This run uses the IHP SG13G2 PDK with a modified .lib file. The gates' delay, capacitance and power values were changed, so the results differ from those of the original IHP SG13G2. The other PDK files (.lef, .gds, wire RC) are unchanged.

--- src/rtl/rotation_scheduler.sv ---
// -----------------------------------------------------------------------------
// rotation_scheduler
//
// Sequencer for the rotating 4-digit HEX display. Owns the step prescaler and
// the rotation offset that drives the digit-select muxes. A start command runs
// REVS full revolutions at a period of TICK_DIV >> speed clocks per position.
// The run can be held, aborted or restarted. While idle, single manual steps
// are accepted.
//
// Ports:
//   clk    in   system clock
//   sclr   in   synchronous active-high reset, overrides everything
//   start  in   pulse: begin or restart a run (latches speed)
//   stop   in   pulse: abort the run
//   hold   in   level: freeze the run while high
//   step   in   pulse: manual single advance, idle only
//   dir    in   1 = increment pos, 0 = decrement pos (live)
//   speed  in   period select, step period = TICK_DIV >> speed
//   pos    out  rotation offset 0..N_POS-1 (mux select)
//   tick   out  pulse in the first cycle a new pos is visible
//   busy   out  high while a run is active (RUN or HOLD)
//   done   out  pulse together with the final tick of a completed run
// -----------------------------------------------------------------------------
module rotation_scheduler #(
   parameter  int unsigned TICK_DIV = 50000000,
   parameter  int unsigned N_POS    = 4,
   parameter  int unsigned REVS     = 3,
   localparam int unsigned PW       = (N_POS > 1) ? $clog2(N_POS) : 1
) (
   input  logic          clk,
   input  logic          sclr,
   input  logic          start,
   input  logic          stop,
   input  logic          hold,
   input  logic          step,
   input  logic          dir,
   input  logic [1:0]    speed,
   output logic [PW-1:0] pos,
   output logic          tick,
   output logic          busy,
   output logic          done
);

   // Bits needed to hold TICK_DIV-1 and REVS*N_POS respectively.
   localparam int unsigned CW = $clog2(TICK_DIV);
   localparam int unsigned SW = $clog2(REVS * N_POS + 1);

   localparam logic [SW-1:0] STEPS_PER_RUN = SW'(REVS * N_POS);
   localparam logic [PW-1:0] POS_MAX       = PW'(N_POS - 1);

   typedef enum logic [1:0] {
      S_IDLE = 2'd0,
      S_RUN  = 2'd1,
      S_HOLD = 2'd2
   } state_e;

   state_e        state_q, state_d;
   logic [PW-1:0] pos_q, pos_d;
   logic [CW-1:0] presc_q, presc_d;
   // The period is stored as div-1 so it fits the prescaler width.
   logic [CW-1:0] div_m1_q, div_m1_d;
   logic [SW-1:0] steps_q, steps_d;
   logic          tick_q, tick_d;
   logic          done_q, done_d;

   logic [31:0]   div_full;
   logic          at_wrap;
   logic          last_adv;

   function automatic logic [PW-1:0] next_pos(input logic [PW-1:0] p, input logic up);
      if (up) begin
         return (p == POS_MAX) ? '0 : p + PW'(1);
      end
      return (p == '0) ? POS_MAX : p - PW'(1);
   endfunction

   assign busy     = (state_q != S_IDLE);
   assign at_wrap  = (presc_q == div_m1_q);
   // Final advance of a run: only when nothing of higher priority intervenes.
   assign last_adv = busy && !stop && !start && !hold && at_wrap && (steps_q == SW'(1));

   // State register.
   // NOTE: sequential state uses non-blocking assignments so every register
   // samples the pre-edge values of the others.
   always_ff @(posedge clk) begin
      if (sclr) begin
         state_q <= S_IDLE;
      end else begin
         state_q <= state_d;
      end
   end

   // Next-state logic. Priority: stop > start > hold > counting.
   always_comb begin
      state_d = state_q;
      unique case (state_q)
         S_IDLE: begin
            if (start && !stop) state_d = S_RUN;
         end
         S_RUN, S_HOLD: begin
            if (stop)          state_d = S_IDLE;
            else if (start)    state_d = hold ? S_HOLD : S_RUN;
            else if (hold)     state_d = S_HOLD;
            else if (last_adv) state_d = S_IDLE;
            else               state_d = S_RUN;
         end
         default: state_d = S_IDLE;
      endcase
   end

   // Datapath / output next-state logic. HOLD with hold low counts exactly
   // like RUN, so the prescaler is frozen for precisely the cycles hold is high.
   // NOTE: every signal gets a default before any branch, so no path leaves a
   // value unassigned and no latch is inferred.
   always_comb begin
      pos_d    = pos_q;
      presc_d  = presc_q;
      div_m1_d = div_m1_q;
      steps_d  = steps_q;
      tick_d   = 1'b0;
      done_d   = 1'b0;
      div_full = TICK_DIV >> speed;

      if (stop) begin
         presc_d = '0;
      end else if (start) begin
         div_m1_d = CW'(div_full - 32'd1);
         steps_d  = STEPS_PER_RUN;
         presc_d  = '0;
      end else if (busy) begin
         if (!hold) begin
            if (at_wrap) begin
               presc_d = '0;
               pos_d   = next_pos(pos_q, dir);
               steps_d = steps_q - SW'(1);
               tick_d  = 1'b1;
               done_d  = (steps_q == SW'(1));
            end else begin
               presc_d = presc_q + CW'(1);
            end
         end
      end else if (step) begin
         pos_d  = next_pos(pos_q, dir);
         tick_d = 1'b1;
      end
   end

   always_ff @(posedge clk) begin
      if (sclr) begin
         pos_q    <= '0;
         presc_q  <= '0;
         div_m1_q <= CW'(TICK_DIV - 1);
         steps_q  <= '0;
         tick_q   <= 1'b0;
         done_q   <= 1'b0;
      end else begin
         pos_q    <= pos_d;
         presc_q  <= presc_d;
         div_m1_q <= div_m1_d;
         steps_q  <= steps_d;
         tick_q   <= tick_d;
         done_q   <= done_d;
      end
   end

   assign pos  = pos_q;
   assign tick = tick_q;
   assign done = done_q;

endmodule
--- config.mk ---
export PLATFORM = ihp-sg13g2
export DESIGN_NAME = rotation_scheduler
export DESIGN_NICKNAME = d
export VERILOG_FILES = /design/src/rtl/rotation_scheduler.sv
export SDC_FILE = /design/constraint.sdc
export NUM_CORES = 1
export LEC_CHECK = 0
export BUFFER_PORTS_ARGS = -buffer_cell sg13g2_buf_2
export CAP_MARGIN = 15
export CORE_ASPECT_RATIO = 0.6
export CORE_MARGIN = 24
export CORE_UTILIZATION = 30
export DETAILED_ROUTE_END_ITERATION = 8
export LIB_FILES = /design/modified/sg13g2_stdcell_typ_1p20V_25C.lib
export PLACE_DENSITY = 0.55
export SLEW_MARGIN = 30
export SYNTH_ARGS = -nofsm -noshare
export SYNTH_HDL_FRONTEND = slang
export SYNTH_SLANG_ARGS = --single-unit
--- constraint.sdc ---
create_clock -name clk -period 3.5 [get_ports clk]
set_input_delay 0.7 -clock clk [delete_from_list [all_inputs] [get_ports clk]]
set_output_delay 0.7 -clock clk [all_outputs]
set_load 0.1 [all_outputs]
--- ihp-sg13g2_excerpts/config.mk ---
# Some lines of ihp-sg13g2/config.mk
# The design's config.mk overrides what is set with ?=.
export DONT_USE_CELLS += \
sg13g2_lgcp_1 \
sg13g2_sighold \
sg13g2_slgcp_1 \
sg13g2_dfrbp_2
export IO_PLACER_V ?= Metal2
export IO_PLACER_H ?= Metal3
export CORE_MARGIN ?= 17.5
export PLACE_DENSITY ?= 0.65
export MIN_ROUTING_LAYER    ?= Metal2
export MAX_ROUTING_LAYER    ?= Metal5
--- ihp-sg13g2_excerpts/tech.lef ---
# Some lines of ihp-sg13g2/lef/sg13g2_tech.lef
LAYER Metal2
  TYPE ROUTING ;
  DIRECTION VERTICAL ;
  PITCH 0.48 ;
  WIDTH 0.20 ;
END Metal2
LAYER Metal3
  TYPE ROUTING ;
  DIRECTION HORIZONTAL ;
  PITCH 0.42 ;
  WIDTH 0.20 ;
END Metal3
LAYER Metal4
  TYPE ROUTING ;
  DIRECTION VERTICAL ;
  PITCH 0.48 ;
  WIDTH 0.20 ;
END Metal4
LAYER Metal5
  TYPE ROUTING ;
  DIRECTION HORIZONTAL ;
  PITCH 0.42 ;
  WIDTH 0.20 ;
END Metal5
# Some lines of ihp-sg13g2/lef/sg13g2_stdcell.lef
SITE CoreSite
  CLASS CORE ;
  SIZE 0.48 BY 3.78 ;
END CoreSite
--- ihp-sg13g2_excerpts/setRC.tcl ---
# Some lines of ihp-sg13g2/setRC.tcl
# Resistance in kohm and capacitance in pF, per um of wire. Final timing uses extracted values instead.
set_layer_rc -layer Metal2 -resistance 2.53519E-03 -capacitance 1.69121E-04
set_layer_rc -layer Metal3 -resistance 1.54329E-03 -capacitance 1.82832E-04
set_layer_rc -layer Metal4 -resistance 6.31424E-04 -capacitance 1.66454E-04
set_layer_rc -layer Metal5 -resistance 6.84051E-04 -capacitance 8.57431E-05
set_wire_rc -signal -resistance 2.07259E-03 -capacitance 1.73072E-04
set_wire_rc -clock -resistance 2.48603E-03 -capacitance 1.44812E-04
--- ihp-sg13g2_excerpts/modified/cells.lib ---
/* Modified .lib (not the original IHP SG13G2 values) */
/* Excerpt of the modified library that the flow read. It holds, for a selection of cell families,
   the type with the most total area after synthesis (run 1). It also covers part of the worst setup
   path after synthesis (run 1). Some of that path's arcs have their delay table, with only the
   index points near the path's slews and loads. Of an arc's conditions, only those that set its
   delay on the path are kept. Further tables are examples, with their first few index points only.
   Other cells, attributes and tables are omitted. */
/* /design/modified/sg13g2_stdcell_typ_1p20V_25C.lib (modified) */
library (sg13g2_stdcell_typ_1p20V_25C) {
  delay_model : table_lookup;
  capacitive_load_unit (1,pf);
  leakage_power_unit : "1pW";
  time_unit : "1ns";
  voltage_unit : "1V";
  nom_voltage : 1.2;
  power_lut_template (POWER_7x7ds1) {
    variable_1 : input_transition_time;
    variable_2 : total_output_net_capacitance;
  }
  lu_table_template (TIMING_DELAY_7x7ds1) {
    variable_1 : input_net_transition;
    variable_2 : total_output_net_capacitance;
  }
  power_lut_template (passive_POWER_7x1ds1) {
    variable_1 : input_transition_time;
  }
  cell (sg13g2_a21oi_1) {
    area : 9.072;
    cell_leakage_power : 69.831;
    pin (Y) {
      direction : "output";
      function : "!((A1*A2)+B1)";
      timing () {
        related_pin : "A1";
        timing_sense : negative_unate;
        timing_type : combinational;
        cell_rise (TIMING_DELAY_7x7ds1) {
          index_1 ("0.0186, 0.0966, 0.174");
          index_2 ("0.001, 0.0234");
          values ( \
            "0.0384664, 0.146536", \
            "0.0595712, 0.173153", \
            "0.071124, 0.195531" \
          );
        }
      }
    }
    pin (A1) {
      direction : "input";
      capacitance : 0.00298378;
    }
    pin (A2) {
      direction : "input";
      capacitance : 0.003019;
    }
    pin (B1) {
      direction : "input";
      capacitance : 0.00284951;
    }
  }
  cell (sg13g2_and2_2) {
    area : 10.8864;
    pin (X) {
      direction : "output";
      function : "(A*B)";
      timing () {
        related_pin : "B";
        timing_sense : positive_unate;
        timing_type : combinational;
        cell_rise (TIMING_DELAY_7x7ds1) {
          index_1 ("0.174, 0.3294");
          index_2 ("0.001, 0.0468");
          values ( \
            "0.135932, 0.211411", \
            "0.170729, 0.249678" \
          );
        }
      }
    }
    pin (A) {
      direction : "input";
      capacitance : 0.00297021;
    }
    pin (B) {
      direction : "input";
      capacitance : 0.00298727;
    }
  }
  cell (sg13g2_and4_1) {
    area : 14.5152;
    cell_leakage_power : 91.1454;
    pin (X) {
      direction : "output";
      function : "(A*B*C*D)";
      timing () {
        related_pin : "D";
        timing_sense : positive_unate;
        timing_type : combinational;
        cell_rise (TIMING_DELAY_7x7ds1) {
          index_1 ("0.0186, 0.0966");
          index_2 ("0.001, 0.0234");
          values ( \
            "0.131289, 0.209164", \
            "0.157562, 0.235797" \
          );
        }
      }
    }
    pin (A) {
      direction : "input";
      capacitance : 0.00277263;
    }
    pin (B) {
      direction : "input";
      capacitance : 0.00292007;
    }
    pin (C) {
      direction : "input";
      capacitance : 0.00291469;
    }
    pin (D) {
      direction : "input";
      capacitance : 0.00292401;
    }
  }
  cell (sg13g2_buf_1) {
    area : 7.2576;
    cell_leakage_power : 68.3965;
    pin (X) {
      direction : "output";
      function : "A";
      timing () {
        related_pin : "A";
        timing_sense : positive_unate;
        timing_type : combinational;
        cell_rise (TIMING_DELAY_7x7ds1) {
          index_1 ("0.0186, 0.0966");
          index_2 ("0.001, 0.0234, 0.039");
          values ( \
            "0.0447308, 0.103784, 0.143002", \
            "0.0746769, 0.134305, 0.173588" \
          );
        }
      }
    }
    pin (A) {
      direction : "input";
      capacitance : 0.00217285;
    }
  }
  cell (sg13g2_dfrbpq_1) {
    area : 48.9888;
    cell_leakage_power : 571.778;
    pin (Q) {
      direction : "output";
      function : "IQ";
      timing () {
        related_pin : "CLK";
        timing_sense : non_unate;
        timing_type : rising_edge;
        cell_rise (TIMING_DELAY_7x7ds1) {
          index_1 ("0.0186, 0.0966, 0.174");
          index_2 ("0.001, 0.0234");
          values ( \
            "0.190701, 0.270298", \
            "0.236537, 0.316836", \
            "0.267853, 0.348005" \
          );
        }
      }
    }
    pin (CLK) {
      direction : "input";
      capacitance : 0.0034621;
      internal_power () {
        rise_power (passive_POWER_7x1ds1) {
          index_1 ("0.0186, 0.0966");
          values ( \
            "0.0149132, 0.0143917" \
          );
        }
      }
    }
    pin (D) {
      direction : "input";
      capacitance : 0.00177452;
    }
    pin (RESET_B) {
      direction : "input";
      capacitance : 0.00635832;
    }
    ff (IQ,IQN) {
      clear : "RESET_B'";
      clocked_on : "CLK";
      next_state : "D";
    }
  }
  cell (sg13g2_inv_1) {
    area : 5.4432;
    cell_leakage_power : 67.4134;
    pin (Y) {
      direction : "output";
      function : "!(A)";
      timing () {
        related_pin : "A";
        timing_sense : negative_unate;
        timing_type : combinational;
        cell_rise (TIMING_DELAY_7x7ds1) {
          index_1 ("0.0186, 0.0966, 0.174");
          index_2 ("0.001, 0.0234, 0.039");
          values ( \
            "0.0162461, 0.0670686, 0.101228", \
            "0.0314684, 0.100629, 0.13615", \
            "0.0390728, 0.127214, 0.166877" \
          );
        }
      }
    }
    pin (A) {
      direction : "input";
      capacitance : 0.00255203;
    }
  }
  cell (sg13g2_mux2_1) {
    area : 18.144;
    cell_leakage_power : 133.023;
    pin (X) {
      direction : "output";
      function : "(!S*A0)+(S*A1)";
      timing () {
        related_pin : "A0";
        timing_sense : positive_unate;
        timing_type : combinational;
        cell_rise (TIMING_DELAY_7x7ds1) {
          index_1 ("0.0186, 0.0966");
          index_2 ("0.001, 0.0234, 0.039");
          values ( \
            "0.0800954, 0.151691, 0.196694", \
            "0.1161, 0.188033, 0.233133" \
          );
        }
      }
    }
    pin (A0) {
      direction : "input";
      capacitance : 0.00261372;
    }
    pin (A1) {
      direction : "input";
      capacitance : 0.00271153;
    }
    pin (S) {
      direction : "input";
      capacitance : 0.00474729;
    }
  }
  cell (sg13g2_nand2_1) {
    area : 7.2576;
    cell_leakage_power : 42.2477;
    pin (Y) {
      direction : "output";
      function : "!(A*B)";
      timing () {
        related_pin : "A";
        timing_sense : negative_unate;
        timing_type : combinational;
        cell_rise (TIMING_DELAY_7x7ds1) {
          index_1 ("0.0186, 0.0966");
          index_2 ("0.001, 0.0234");
          values ( \
            "0.0145395, 0.0555906", \
            "0.0279716, 0.0828883" \
          );
        }
      }
    }
    pin (A) {
      direction : "input";
      capacitance : 0.00265506;
    }
    pin (B) {
      direction : "input";
      capacitance : 0.00273987;
    }
  }
  cell (sg13g2_nor2_1) {
    area : 7.2576;
    cell_leakage_power : 66.3388;
    pin (Y) {
      direction : "output";
      function : "!(A+B)";
      timing () {
        related_pin : "B";
        timing_sense : negative_unate;
        timing_type : combinational;
        cell_fall (TIMING_DELAY_7x7ds1) {
          index_1 ("0.0186, 0.0966");
          index_2 ("0.001, 0.0234, 0.039");
          values ( \
            "0.0267652, 0.0899635, 0.132017", \
            "0.0526997, 0.146133, 0.191773" \
          );
        }
      }
      internal_power () {
        related_pin : "B";
        rise_power (POWER_7x7ds1) {
          index_1 ("0.0186, 0.0966, 0.174");
          index_2 ("0.001, 0.0234, 0.039");
          values ( \
            "0.00328496, 0.00389937, 0.00390306", \
            "0.00316228, 0.00352688, 0.00357911", \
            "0.00338889, 0.00349435, 0.00352235" \
          );
        }
      }
    }
    pin (A) {
      direction : "input";
      capacitance : 0.00380085;
    }
    pin (B) {
      direction : "input";
      capacitance : 0.00364882;
    }
  }
  cell (sg13g2_nor4_2) {
    area : 21.7728;
    pin (Y) {
      direction : "output";
      function : "!(A+B+C+D)";
      timing () {
        related_pin : "A";
        timing_sense : negative_unate;
        timing_type : combinational;
        cell_rise (TIMING_DELAY_7x7ds1) {
          index_1 ("0.0186, 0.0966, 0.174");
          index_2 ("0.001, 0.0468");
          values ( \
            "0.135669, 0.471059", \
            "0.166725, 0.502786", \
            "0.187043, 0.526618" \
          );
        }
      }
    }
    pin (A) {
      direction : "input";
      capacitance : 0.0071986;
    }
    pin (B) {
      direction : "input";
      capacitance : 0.00714645;
    }
    pin (C) {
      direction : "input";
      capacitance : 0.00709007;
    }
    pin (D) {
      direction : "input";
      capacitance : 0.00691746;
    }
  }
  cell (sg13g2_o21ai_1) {
    area : 9.072;
    cell_leakage_power : 70.9184;
    pin (Y) {
      direction : "output";
      function : "!((A1+A2)*B1)";
      timing () {
        related_pin : "A1";
        timing_sense : negative_unate;
        timing_type : combinational;
        cell_rise (TIMING_DELAY_7x7ds1) {
          index_1 ("0.0186, 0.0966");
          index_2 ("0.001, 0.0234, 0.039");
          values ( \
            "0.0648363, 0.216918, 0.321054", \
            "0.0924879, 0.248351, 0.352762" \
          );
        }
      }
    }
    pin (A1) {
      direction : "input";
      capacitance : 0.00424815;
    }
    pin (A2) {
      direction : "input";
      capacitance : 0.00420916;
    }
    pin (B1) {
      direction : "input";
      capacitance : 0.00404413;
    }
  }
  cell (sg13g2_or4_1) {
    area : 14.5152;
    cell_leakage_power : 80.6709;
    pin (X) {
      direction : "output";
      function : "(A+B+C+D)";
    }
    pin (A) {
      direction : "input";
      capacitance : 0.00302778;
    }
    pin (B) {
      direction : "input";
      capacitance : 0.00292167;
    }
    pin (C) {
      direction : "input";
      capacitance : 0.00288334;
    }
    pin (D) {
      direction : "input";
      capacitance : 0.00278728;
    }
  }
  cell (sg13g2_or4_2) {
    area : 16.3296;
    pin (X) {
      direction : "output";
      function : "(A+B+C+D)";
      timing () {
        related_pin : "B";
        timing_sense : positive_unate;
        timing_type : combinational;
        cell_fall (TIMING_DELAY_7x7ds1) {
          index_1 ("0.0186, 0.0966");
          index_2 ("0.001, 0.0468");
          values ( \
            "0.206319, 0.302257", \
            "0.230464, 0.326341" \
          );
        }
      }
    }
    pin (A) {
      direction : "input";
      capacitance : 0.00300447;
    }
    pin (B) {
      direction : "input";
      capacitance : 0.0029193;
    }
    pin (C) {
      direction : "input";
      capacitance : 0.00288229;
    }
    pin (D) {
      direction : "input";
      capacitance : 0.00278233;
    }
  }
  cell (sg13g2_tiehi) {
    area : 7.2576;
    cell_leakage_power : 52.2595;
    pin (L_HI) {
      direction : "output";
      function : "1";
    }
  }
  cell (sg13g2_xnor2_1) {
    area : 14.5152;
    pin (Y) {
      direction : "output";
      function : "!(A^B)";
      timing () {
        related_pin : "B";
        timing_sense : positive_unate;
        timing_type : combinational;
        when : "A";
        cell_rise (TIMING_DELAY_7x7ds1) {
          index_1 ("0.0186, 0.0966");
          index_2 ("0.001, 0.0234");
          values ( \
            "0.0517346, 0.102521", \
            "0.0762516, 0.128183" \
          );
        }
      }
    }
    pin (A) {
      direction : "input";
      capacitance : 0.0059591;
    }
    pin (B) {
      direction : "input";
      capacitance : 0.00539361;
    }
  }
  cell (sg13g2_xor2_1) {
    area : 14.5152;
    cell_leakage_power : 205.147;
    pin (X) {
      direction : "output";
      function : "(A^B)";
      internal_power () {
        related_pin : "B";
        rise_power (POWER_7x7ds1) {
          index_1 ("0.0186, 0.0966, 0.174");
          index_2 ("0.001, 0.0234, 0.039");
          values ( \
            "0.011355, 0.0106859, 0.01034", \
            "0.0102414, 0.0101527, 0.00992921", \
            "0.00999269, 0.0100265, 0.00986252" \
          );
        }
      }
    }
    pin (A) {
      direction : "input";
      capacitance : 0.00608999;
    }
    pin (B) {
      direction : "input";
      capacitance : 0.00544375;
    }
  }
}
# results with the modified .lib
# Yosys cells after proc, flatten, opt, wreduce, memory -nomap -nowiden
# Cells that the tools add are included.
# word_totals
in_bits,9
elab_cells,84
regBits,62
output_inout_bits,5
# classes
mux,35
n_reduce_logical,22
bitwise,5
eq_ne,9
shifts,1
add_sub_neg,5
# op_table
cell,n
2-bit two-way mux,14
26-bit by 1-bit adder with 26-bit output (second input constant),1
26-bit equality test,1
26-bit two-way mux,1
26-bit by 2-bit right shift with 26-bit output (first input constant),1
26-bit by 1-bit subtractor with 26-bit output (second input constant),1
4-bit two-way mux,4
1-bit two-way mux,15
2-bit nonzero test,4
1-bit logical AND,6
2-bit inequality test (second input constant),3
6-bit OR reduction,1
1-bit inverter,5
5-bit AND reduction,1
2-bit equality test (second input constant),2
4-bit by 1-bit equality test with 1-bit output (second input constant),1
2-bit zero test,2
2-bit one-hot mux with 2 select lines,1
2-bit AND reduction,2
4-bit AND reduction,1
4-bit by 1-bit subtractor with 4-bit output (second input constant),1
1-bit zero test,3
3-bit OR reduction,1
2-bit by 1-bit adder with 2-bit output (second input constant),1
other kinds (4),4

# Longest topological paths before layout
# Gate-level depths: netlist (run 1).
# depth
depth_word,11
depth_mapped,8
ltp_nobuf,7

# Worst setup path after synthesis (run 1)
# Ideal clock, no wire load.
# synth_timing
kind,input to register
from,input hold
to,register presc_q[22]
arrival_ps,1602
path_buffers,0
setup_slack_ps,1748
cell_stages,6
required_ps,3350
setup_time_ps,150
path_cell_list,or4_2 nor4_2 and2_2 and4_1 xnor2_1 nor2_1
# synth_via
elab_chain_len,2
# synth_lines
element,line,rtl
"start, declared",34,"input logic hold,"
1-bit inverter (no source line),--,
2-bit AND reduction (no source line),--,
"end signal, assigned",158,presc_q <= presc_d;
"end, declared",59,"logic [CW-1:0] presc_q, presc_d;"
# Every way passes these cells.
# A chain may end at the register's enable or synchronous reset.

# Final worst setup path (run 1)
# Ends and elaborated chain as after synthesis.

# The excerpt's cells in the synthesized netlist (run 1)
# synth_cell_usage
cell,n,area_um2
dfrbpq_1,47,2302.5
xor2_1,21,304.8
nor2_1,39,283.0
xnor2_1,17,246.8
nand2_1,26,188.7
a21oi_1,10,90.7
o21ai_1,10,90.7
inv_1,10,54.4
and4_1,3,43.5
mux2_1,2,36.3
buf_1,4,29.0
or4_1,2,29.0
nor4_2,1,21.8
or4_2,1,16.3
and2_2,1,10.9
tiehi,1,7.3
other types (17),57,584.2
total,252,4340.0

# Worst setup path after synthesis (run 1), arc by arc
# Ideal clock, no wire load.
# synth_path_start
kind,input to register
input_arrival_ns,0.7000
# synth_path_arcs
cell,arc,edge_in_out,input_transition_ns,load_pF,cell_delay_ns,out_arrival_ns
or4_2,B -> X,fall -> fall,0.0000,0.0202,0.2409,0.9409
nor4_2,A -> Y,fall -> rise,0.0740,0.0115,0.2347,1.1756
and2_2,B -> X,rise -> rise,0.1975,0.0141,0.1630,1.3386
and4_1,D -> X,rise -> rise,0.0479,0.0054,0.1566,1.4952
xnor2_1,B -> Y,rise -> rise,0.0457,0.0037,0.0665,1.5617
nor2_1,B -> Y,rise -> fall,0.0508,0.0018,0.0401,1.6018
# synth_path_end
arrival_ns,1.6018
required_ns,3.3498
setup_slack_ns,1.7480

# results with the modified .lib
==> impl_metrics.yaml, run 1 <==
global_routing:
  grt_pass1_vias: 1878
  grt-ovfl-total: 0
  grt_usage: 0.03563
  antenna_found_initial: 0
  grt_max_degree: 9
  grt_pass1_wl_mm: 11.12
die:
  num_rows: 23
  core-area_sq_um: 13480
  die_area_sq_um: 28700
  die_h_microns: 141.2
  taps: 0
  pin_count: 14
  start_util: 0.3220
  fp.dieW_microns: 203.3
setup_path:
  cp.required_ps: 3500
  cp_num_buf_inv: 1
  cp-end-kind: "flip-flop"
  worstPathMaxFanout: 5
  cp_top_family: "simple AND/OR/NAND/NOR gates"
  crit_chain: "buf_2, or4_2, nor4_2, and2_2, and4_1, xnor2_1, nor2_1"
  critPathLaunchType: "input pin"
  crit_slowest_cell: "or4_2"
  slowest_delay_ps: 270
  worst-path-stages: 7
  critPathKind: "input pin to flip-flop"
  r2r_cells: 7
  cp.arrival_ps: 1760
yosys:
  syn_area_per_cell_sq_um: 17.22
  ys_seq_area_frac: 0.5305
  synthCells: 252
  ys_types: 33
  synth_area_sq_um: 4340
  ys_ff_latch: 47
  yosysWarnings: 1
place:
  dp_hpwl_mm: 5.588
  dp.cells: 310
  port_buffers: 13
  dpl_cell_area_sq_um: 4774
  post-place-ws_ps: 1598
  gp_congestion: 0.4560
timing:
  worst_slew_margin_rel: 0.8248
  final_hold_viol_count: 0
  fmax_mhz: 570.4
  drv_slew: 0
  setup-tns-final_ps: 0
  tightest_slew_ps: 439.2
  post-route-min-period_ps: 1753
  period_share: 0.5009
  setup_viol: 0
  rsz0062_at_grt: "false"
  fin_skew_ps: 3.127
  drv_fanout: 0
  hold_ws_ps: 331.0
  layout_setup_ws_ps: 1747
power:
  pwr-share-seq: 0.657
  leakage_nw: 488.9
  power_density_nw_per_um2: 301.5
  switching_share: 0.1253
  switchingPower_mw: 0.1888
  ir_worst_vdd_v: 0.001795
  p_int_mw: 1.318
  p_clk_frac: 0.308
  power_frac_comb: 0.035
  power_mw: 1.507
detailed_routing:
  wire_per_inst_microns: 22.10
  dr_total_vias: 1755
  final_antenna_net_count: 0
  metal2_length_mm: 2.999
  viasPerCell: 5.484
  routed_wl_mm: 7.073
  first_iter_violations: 52
  route.detailed.drc: 0
  dr_wl_metal3_mm: 4.031
  drt_pre_antenna_iters: 4
  wl_metal4_microns: 42
clocking:
  clk_pin_slew_ps: 30
  ctsResizeCount: 0
  cts_root_buf: "buf_8"
  cts_tree: "built"
  worstSkewPairLatency_ps: 160
  cts_max_path_buffers: 2
  cts_setup_buffers: 0
  cts_buffers: 9
  hold_buffers: 0
  clock-sinks: 47
  cts.htree.levels: 3
hold_path:
  holdPathStages: 2
  hold_class: "flip-flop to flip-flop"
final_layout:
  area_growth_syn_to_layout_pct: 15.22
  nNetsFinal: 330
  fin_cells: 320
  postLayoutCoreUtil: 0.3710
  drive_above_1_share: 0.08750
  num_antenna_cells: 0
  fin_area_sq_um: 5000
job:
  cap_violations: 0
run_status:
  status: "finished, final reports clean"
-- cell type report --
cell class	instances	area (sq um)
clock buffer	10	226.8
fill	871	8479
inverter	10	54.43
multi-input combinational	187	1914
sequential	47	2302
tie	47	341.1
timing repair buffer	19	161.5
-- cells by family (layout without fill, tap and decap cells) --
family / after synthesis / in the layout / share of synthesized area
simple gates: 123 / 123 / 0.2525
flops: 47 / 47 / 0.5305
xor+xnor: 38 / 38 / 0.1271
compound gates: 24 / 24 / 0.05308
buf+inv: 17 / 39 / 0.02676
mux: 2 / 2 / 0.008361
other cells: 1 / 47 / 0.001672
-- registers in the layout, summed over array words and instances (netlist names) --
signal and count:
state_q 2, presc_q 26, pos 2, done 1, steps_q 4, tick 1, div_m1_q 11
-- tightest hold or removal path, stage by stage, from the launching register on --
cell      delay (ps)
dfrbpq_1         220
nand2_1           30
a21oi_1           40
-- power groups by stage --
stage,Sequential [mW],Combinational [mW],Clock (mW)
3_3_place_gp,0.999,0.0520,0
5_1_grt,0.991,0.0577,0.497
4_1_cts,0.990,0.0522,0.475
3_5_place_dp,0.999,0.0520,0
2_1_floorplan,1.00,0.0344,0
6_report,0.990,0.0522,0.465
-- cells in the final DEF (no fill, tap or decap) --
cell type	instances
dfrbpq_1	47
tiehi	47
nor2_1	39
nand2_1	26
xor2_1	21
xnor2_1	17
buf_2	13
inv_1	10
a21oi_1	10
o21ai_1	10
nand3_1	9
buf_8	9
nor2b_1	8
nand4_1	7
nor4_1	7
buf_1	6
nor3_1	5
nand2b_1	4
and4_1	3
nand3b_1	2
a22oi_1	2
or2_1	2
mux2_1	2
or4_1	2
and3_1	2
and2_1	2
nor2_2	1
a221oi_1	1
a21o_1	1
or4_2	1
nor4_2	1
and2_2	1
nor3_2	1
buf_4	1
-- cell usage after synthesis (all sizes together) --
cell type | number | area [sq um]
dfrbpq | 47 | 2302
nor2 | 40 | 293.9
nand2 | 26 | 188.7
xor2 | 21 | 304.8
xnor2 | 17 | 246.8
a21oi | 10 | 90.72
inv | 10 | 54.43
o21ai | 10 | 90.72
nand3 | 9 | 81.65
nor2b | 8 | 72.58
nor4 | 8 | 97.98
buf | 7 | 61.69
nand4 | 7 | 76.20
nor3 | 6 | 61.69
nand2b | 4 | 36.29
and2 | 3 | 29.03
and4 | 3 | 43.55
or4 | 3 | 45.36
a22oi | 2 | 21.70
and3 | 2 | 25.40
mux2 | 2 | 36.29
nand3b | 2 | 25.40
or2 | 2 | 18.14
a21o | 1 | 12.70
a221oi | 1 | 14.52
tiehi | 1 | 7.258
-- routing by layer --
layer   part of all wire  track usage  up-vias
Metal3              0.57      0.07670        5
Metal4            0.0059            0        0
Metal1                 -            -      972
Metal5                 0            0        -
Metal2              0.42      0.06357      778
-- worst paths after layout --
| check | start | endpoint | slack (ps) |
|---|---|---|---|
| max | hold | presc_q[22] | 1750 |
| min reg2reg | div_m1_q[9] | div_m1_q[9] | 330 |
| min | div_m1_q[9] | div_m1_q[9] | 330 |
| max reg2reg | presc_q[13] | steps_q[3] | 1790 |
Power figures use the tool's default switching activity.
==> inputs of run 2 (changes only) <==
ABC_AREA = 1   (was not set)
PLACE_DENSITY = 0.54   (was 0.55)
clock period = 1.7 ns   (was 3.5 ns; I/O delays follow)
# results with the modified .lib
==> impl_metrics.yaml, run 2 <==
detailed_routing:
  wire_per_inst_microns: 20.29
  viasPerCell: 5.232
  route.detailed.drc: 0
  first_iter_violations: 102
  dr_total_vias: 2386
  dr_wl_metal3_mm: 5.218
  routed_wl_mm: 9.251
  metal2_length_mm: 3.935
  drt_pre_antenna_iters: 4
  wl_metal4_microns: 80
  final_antenna_net_count: 0
clocking:
  cts_buffers: 9
  clk_pin_slew_ps: 30
  cts_tree: "built"
  worstSkewPairLatency_ps: 160
  cts_max_path_buffers: 2
  clock-sinks: 47
  cts_root_buf: "buf_8"
  cts.htree.levels: 3
power:
  switching_share: 0.1303
  power_frac_comb: 0.050
  leakage_nw: 564.8
  p_int_mw: 2.754
  power_mw: 3.167
  p_clk_frac: 0.299
  ir_worst_vdd_v: 0.01119
  switchingPower_mw: 0.4128
  pwr-share-seq: 0.651
  power_density_nw_per_um2: 564.0
timing:
  worst_slew_margin_rel: 0.9216
  period_share: 0.8798
  fmax_mhz: 668.6
  setup_viol: 0
  setup-tns-final_ps: 0
  final_hold_viol_count: 0
  tightest_slew_ps: 196.7
  post-route-min-period_ps: 1496
  drv_slew: 0
  rsz0062_at_grt: "false"
  drv_fanout: 0
  fin_skew_ps: 2.684
setup_path:
  worstPathMaxFanout: 8
  critPathLaunchType: "flip-flop"
  crit_chain: "inv_4, nand2_2, nand2_2, inv_4, nand4_1, inv_2, nand4_1, inv_2, nand4_1, inv_2, nand4_1, buf_4, inv_2, nand4_1, inv_2, nand3_1, nand2_1, nand3_1, inv_1"
  critPathKind: "flip-flop to flip-flop"
  worstReg2RegStart: "state_q[0]"
  cp.required_ps: 1720
  crit_slowest_cell: "dfrbpq_1"
  cp_top_family: "simple AND/OR/NAND/NOR gates"
  cp-end-kind: "flip-flop"
  cp.arrival_ps: 1510
  slowest_delay_ps: 230
  cp-startpoint: "state_q[0]"
  r2r_cells: 19
  cp_num_buf_inv: 9
  worstReg2RegEnd: "presc_q[25]"
  reg2reg_slack_ps: 200
final_layout:
  mostFrequentLayoutCell: "inv_1"
  n_fill_cell: 1046
  nNetsFinal: 466
  largestRegisters: "presc_q: 26 flops, div_m1_q: 11 flops, steps_q: 4 flops"
  final_cell_mix: "inv_1 (108), nand2_1 (85), nand3_1 (51)"
  seq_area_sq_um: 2302
  top_register: "presc_q"
  area_growth_syn_to_layout_pct: 14.54
  largest_reg_flops: 26
  num_antenna_cells: 0
  drive_above_1_share: 0.07675
  multi_input_area_sq_um: 1905
yosys:
  synthCells: 383
  synth_flop_cell: "dfrbpq_1"
  synth_area_sq_um: 4903
  yosysWarnings: 1
  yosysTopAreaCell: "dfrbpq_1"
  ys_ff_latch: 47
  ys_types: 20
  synth.most_common_cell: "inv_1"
  synth_top_area_share: 0.4697
  syn_area_per_cell_sq_um: 12.80
  ys_seq_area_frac: 0.4697
  synthTopCellsByArea: "dfrbpq_1 (47%), nand2_1 (13%), inv_1 (12%)"
  yosys-top-cells-count: "inv_1 (108), nand2_1 (85), nand3_1 (51)"
run_status:
  status: "finished, final reports clean"
die:
  core-area_sq_um: 15560
  taps: 0
  die_area_sq_um: 31320
  pin_count: 14
  start_util: 0.3151
  num_rows: 25
  fp.dieW_microns: 213.0
  die_h_microns: 147.0
global_routing:
  grt_usage: 0.04209
  grt_pass1_vias: 2551
  grt_max_degree: 9
  grt-ovfl-total: 0
  grt_pass1_wl_mm: 14.89
  antenna_found_initial: 0
hold_path:
  hold_class: "input pin to flip-flop"
  holdPathStages: 2
  min_from: "sclr"
  whs_endpoint: "div_m1_q[16]"
place:
  dp_hpwl_mm: 7.835
  port_buffers: 13
  gp_congestion: 0.4898
job:
  cap_violations: 0
-- run 2: cell count changes in the layout (fill, tap and decap cells not counted), moves of 7 or more --
cell,previous run,this run
inv_1,10,108
nor4_1,7,0
nand3_1,9,51
xnor2_1,17,5
nand4_1,7,26
xor2_1,21,0
nor2b_1,8,0
nor2_1,39,0
nand2b_1,4,16
nand2_1,26,85
-- run 2: worst max-delay path by stage --
stage / slack (ps) / to / cells past startpoint
2_1_floorplan: 320 / presc_q[24] / 18
3_3_place_gp: 120 / presc_q[25] / 18
3_5_place_dp: 40 / presc_q[25] / 18
4_1_cts: 170 / presc_q[25] / 18
5_1_grt: 20 / presc_q[22] / 19
6_report: 200 / presc_q[25] / 19
-- run 2: kinds of logic after synthesis --
family	synth area share
and+or+nand+nor	0.3242
AOI/OAI and AO/OA	0.04959
buffers and inverters	0.1403
other	0.001480
DFF	0.4697
xor gates and xnor gates	0.01480
-- run 2: stage by stage --
stage	instances	hold WS, ps	util	area [sq um]	setup WS [ps]
2_1_floorplan	429	302.9	-	5236	324.4
3_3_place_gp	444	329.3	0.3450	5367	116.9
3_5_place_dp	444	338.0	0.3450	5367	40.57
4_1_cts	454	299.6	0.3595	5594	174.9
5_1_grt	456	304.5	0.3609	5616	22.86
6_report	456	311.2	0.3609	5616	204.3
-- run 2: final cells by class --
class | instances | share of cell area
multi-input combinational | 215 | 0.3393
sequential | 47 | 0.4100
clock buffer | 10 | 0.04039
timing repair buffer | 20 | 0.03134
inverter | 117 | 0.1183
tie | 47 | 0.06074
-- run 2: power groups by stage --
stage	registers (mW)	clock network [mW]	logic (mW)
2_1_floorplan	2.08	0	0.107
3_3_place_gp	2.08	0	0.156
3_5_place_dp	2.08	0	0.156
4_1_cts	2.06	0.976	0.157
5_1_grt	2.06	1.02	0.176
6_report	2.06	0.948	0.158
-- run 2: per-layer routing --
metal / vias up / track usage / part of all wire
Metal5: - / 0 / 0.0018
Metal4: 4 / 0 / 0.0086
Metal3: 30 / 0.08767 / 0.56
Metal2: 1026 / 0.07909 / 0.43
Metal1: 1326 / - / -
-- run 2: repair_timing --
action                     in CTS  in global routing
gates resized for setup         0                  0
hold endpoints to repair        0                  0
setup endpoints to repair       0                  5
hold buffers                    0                  0
setup buffers                   0                  2
==> inputs of run 3 (changes only) <==
CELL_PAD_IN_SITES_DETAIL_PLACEMENT = 1   (was not set)
CELL_PAD_IN_SITES_GLOBAL_PLACEMENT = 2   (was not set)
PLACE_DENSITY = 0.75   (was 0.54)
# results with the modified .lib
==> impl_metrics.yaml, run 3 (same netlist as run 2, synthesis figures left out) <==
die:
  fp.dieW_microns: 213.0
  die_area_sq_um: 31320
  die_h_microns: 147.0
  core-area_sq_um: 15560
  start_util: 0.3151
  num_rows: 25
  pin_count: 14
  taps: 0
place:
  port_buffers: 13
  dpl_cell_area_sq_um: 5383
  dp_hpwl_mm: 8.579
  gp_congestion: 0.4665
  post-place-ws_ps: 81.70
final_layout:
  final_cell_mix: "inv_1 (108), nand2_1 (85), nand3_1 (51)"
  n_fill_cell: 1195
  top_register: "presc_q"
  nNetsFinal: 466
  mostFrequentLayoutCell: "inv_1"
  drive_above_1_share: 0.07675
  area_growth_syn_to_layout_pct: 14.43
  multi_input_area_sq_um: 1905
  largest_reg_flops: 26
  largestRegisters: "presc_q: 26 flops, div_m1_q: 11 flops, steps_q: 4 flops"
  num_antenna_cells: 0
  fin_area_sq_um: 5610
  seq_area_sq_um: 2302
timing:
  setup_viol: 0
  final_hold_viol_count: 0
  drv_fanout: 0
  fmax_mhz: 672.7
  fin_skew_ps: 2.928
  period_share: 0.8745
  setup-tns-final_ps: 0
  hold_ws_ps: 310.0
  drv_slew: 0
  tightest_slew_ps: 198.1
  rsz0062_at_grt: "false"
  worst_slew_margin_rel: 0.9210
  post-route-min-period_ps: 1487
  layout_setup_ws_ps: 213.4
clocking:
  clk_pin_slew_ps: 30
  worstSkewPairLatency_ps: 160
  cts_setup_buffers: 0
  cts_buffers: 9
  ctsResizeCount: 0
  clock-sinks: 47
  cts_tree: "built"
  cts_max_path_buffers: 2
  hold_buffers: 0
  cts_root_buf: "buf_8"
  cts.htree.levels: 3
setup_path:
  cp.required_ps: 1720
  worstReg2RegStart: "state_q[1]"
  crit_chain: "inv_4, nand2_2, nand2_2, inv_4, nand4_1, inv_2, nand4_1, inv_2, nand4_1, inv_2, nand4_1, inv_2, nand4_1, inv_2, nand3_1, nand2_1, nand3_1, inv_1"
  slowest_delay_ps: 230
  cp.arrival_ps: 1510
  r2r_cells: 18
  worstPathMaxFanout: 8
  cp-end-kind: "flip-flop"
  critPathLaunchType: "flip-flop"
  worstReg2RegEnd: "presc_q[22]"
  crit_slowest_cell: "dfrbpq_1"
  cp_num_buf_inv: 8
  cp_top_family: "simple AND/OR/NAND/NOR gates"
  reg2reg_slack_ps: 210
  critPathKind: "flip-flop to flip-flop"
hold_path:
  holdPathStages: 2
  min_from: "sclr"
  whs_endpoint: "div_m1_q[16]"
  hold_class: "input pin to flip-flop"
detailed_routing:
  wire_per_inst_microns: 22.28
  final_antenna_net_count: 0
  viasPerCell: 5.254
  drt_pre_antenna_iters: 4
  dr_total_vias: 2396
  first_iter_violations: 89
  route.detailed.drc: 0
  routed_wl_mm: 10.16
global_routing:
  grt_max_degree: 9
  grt_pass1_wl_mm: 16.52
  grt_usage: 0.04730
  grt-ovfl-total: 0
  grt_pass1_vias: 2723
  antenna_found_initial: 0
job:
  cap_violations: 0
power:
  ir_worst_vdd_v: 0.005610
  leakage_nw: 528.7
  power_density_nw_per_um2: 565.9
run_status:
  status: "finished, final reports clean"
## run 3: per-stage QoR
stage                     instances    util  power (mW)
after floorplan                 429       -       2.191
after global placement          446  0.3460       2.235
after detailed placement        446  0.3460       2.236
after CTS                       456  0.3606       3.204
after global routing            456  0.3606       3.271
final                           456  0.3606       3.175
## run 3: worst max path at each step
| stage | from | endpoint | slack (ps) | cells after the start |
|---|---|---|---|---|
| finish | state_q[1] | presc_q[22] | 210 | 18 |
| global placement | hold | presc_q[25] | 130 | 18 |
| detailed placement | hold | presc_q[24] | 80 | 18 |
| CTS | presc_q[2] | presc_q[24] | 210 | 18 |
| global route | presc_q[2] | presc_q[24] | 20 | 18 |
| floorplan | state_q[0] | presc_q[24] | 320 | 18 |
## run 3: layout make-up
type	count	area share
timing repair buffer	20	0.03040
multi-input combinational	215	0.3396
inverter	117	0.1184
clock buffer	10	0.04043
tie	47	0.06080
sequential	47	0.4104
## run 3: routing by layer
metal / track usage / vias up / routed length (microns)
Metal5: 0 / - / 0
Metal1: - / 1323 / -
Metal4: 0 / 0 / 70
Metal3: 0.09559 / 11 / 5631
Metal2: 0.09263 / 1062 / 4459
## run 3: power by group
| part | total (mW) | internal [mW] | switching (mW) |
|---|---|---|---|
| registers | 2.06 | 2.05 | 0.0134 |
| clock network | 0.955 | 0.646 | 0.309 |
| logic | 0.159 | 0.0598 | 0.0987 |
| total | 3.17 | 2.75 | 0.421 |
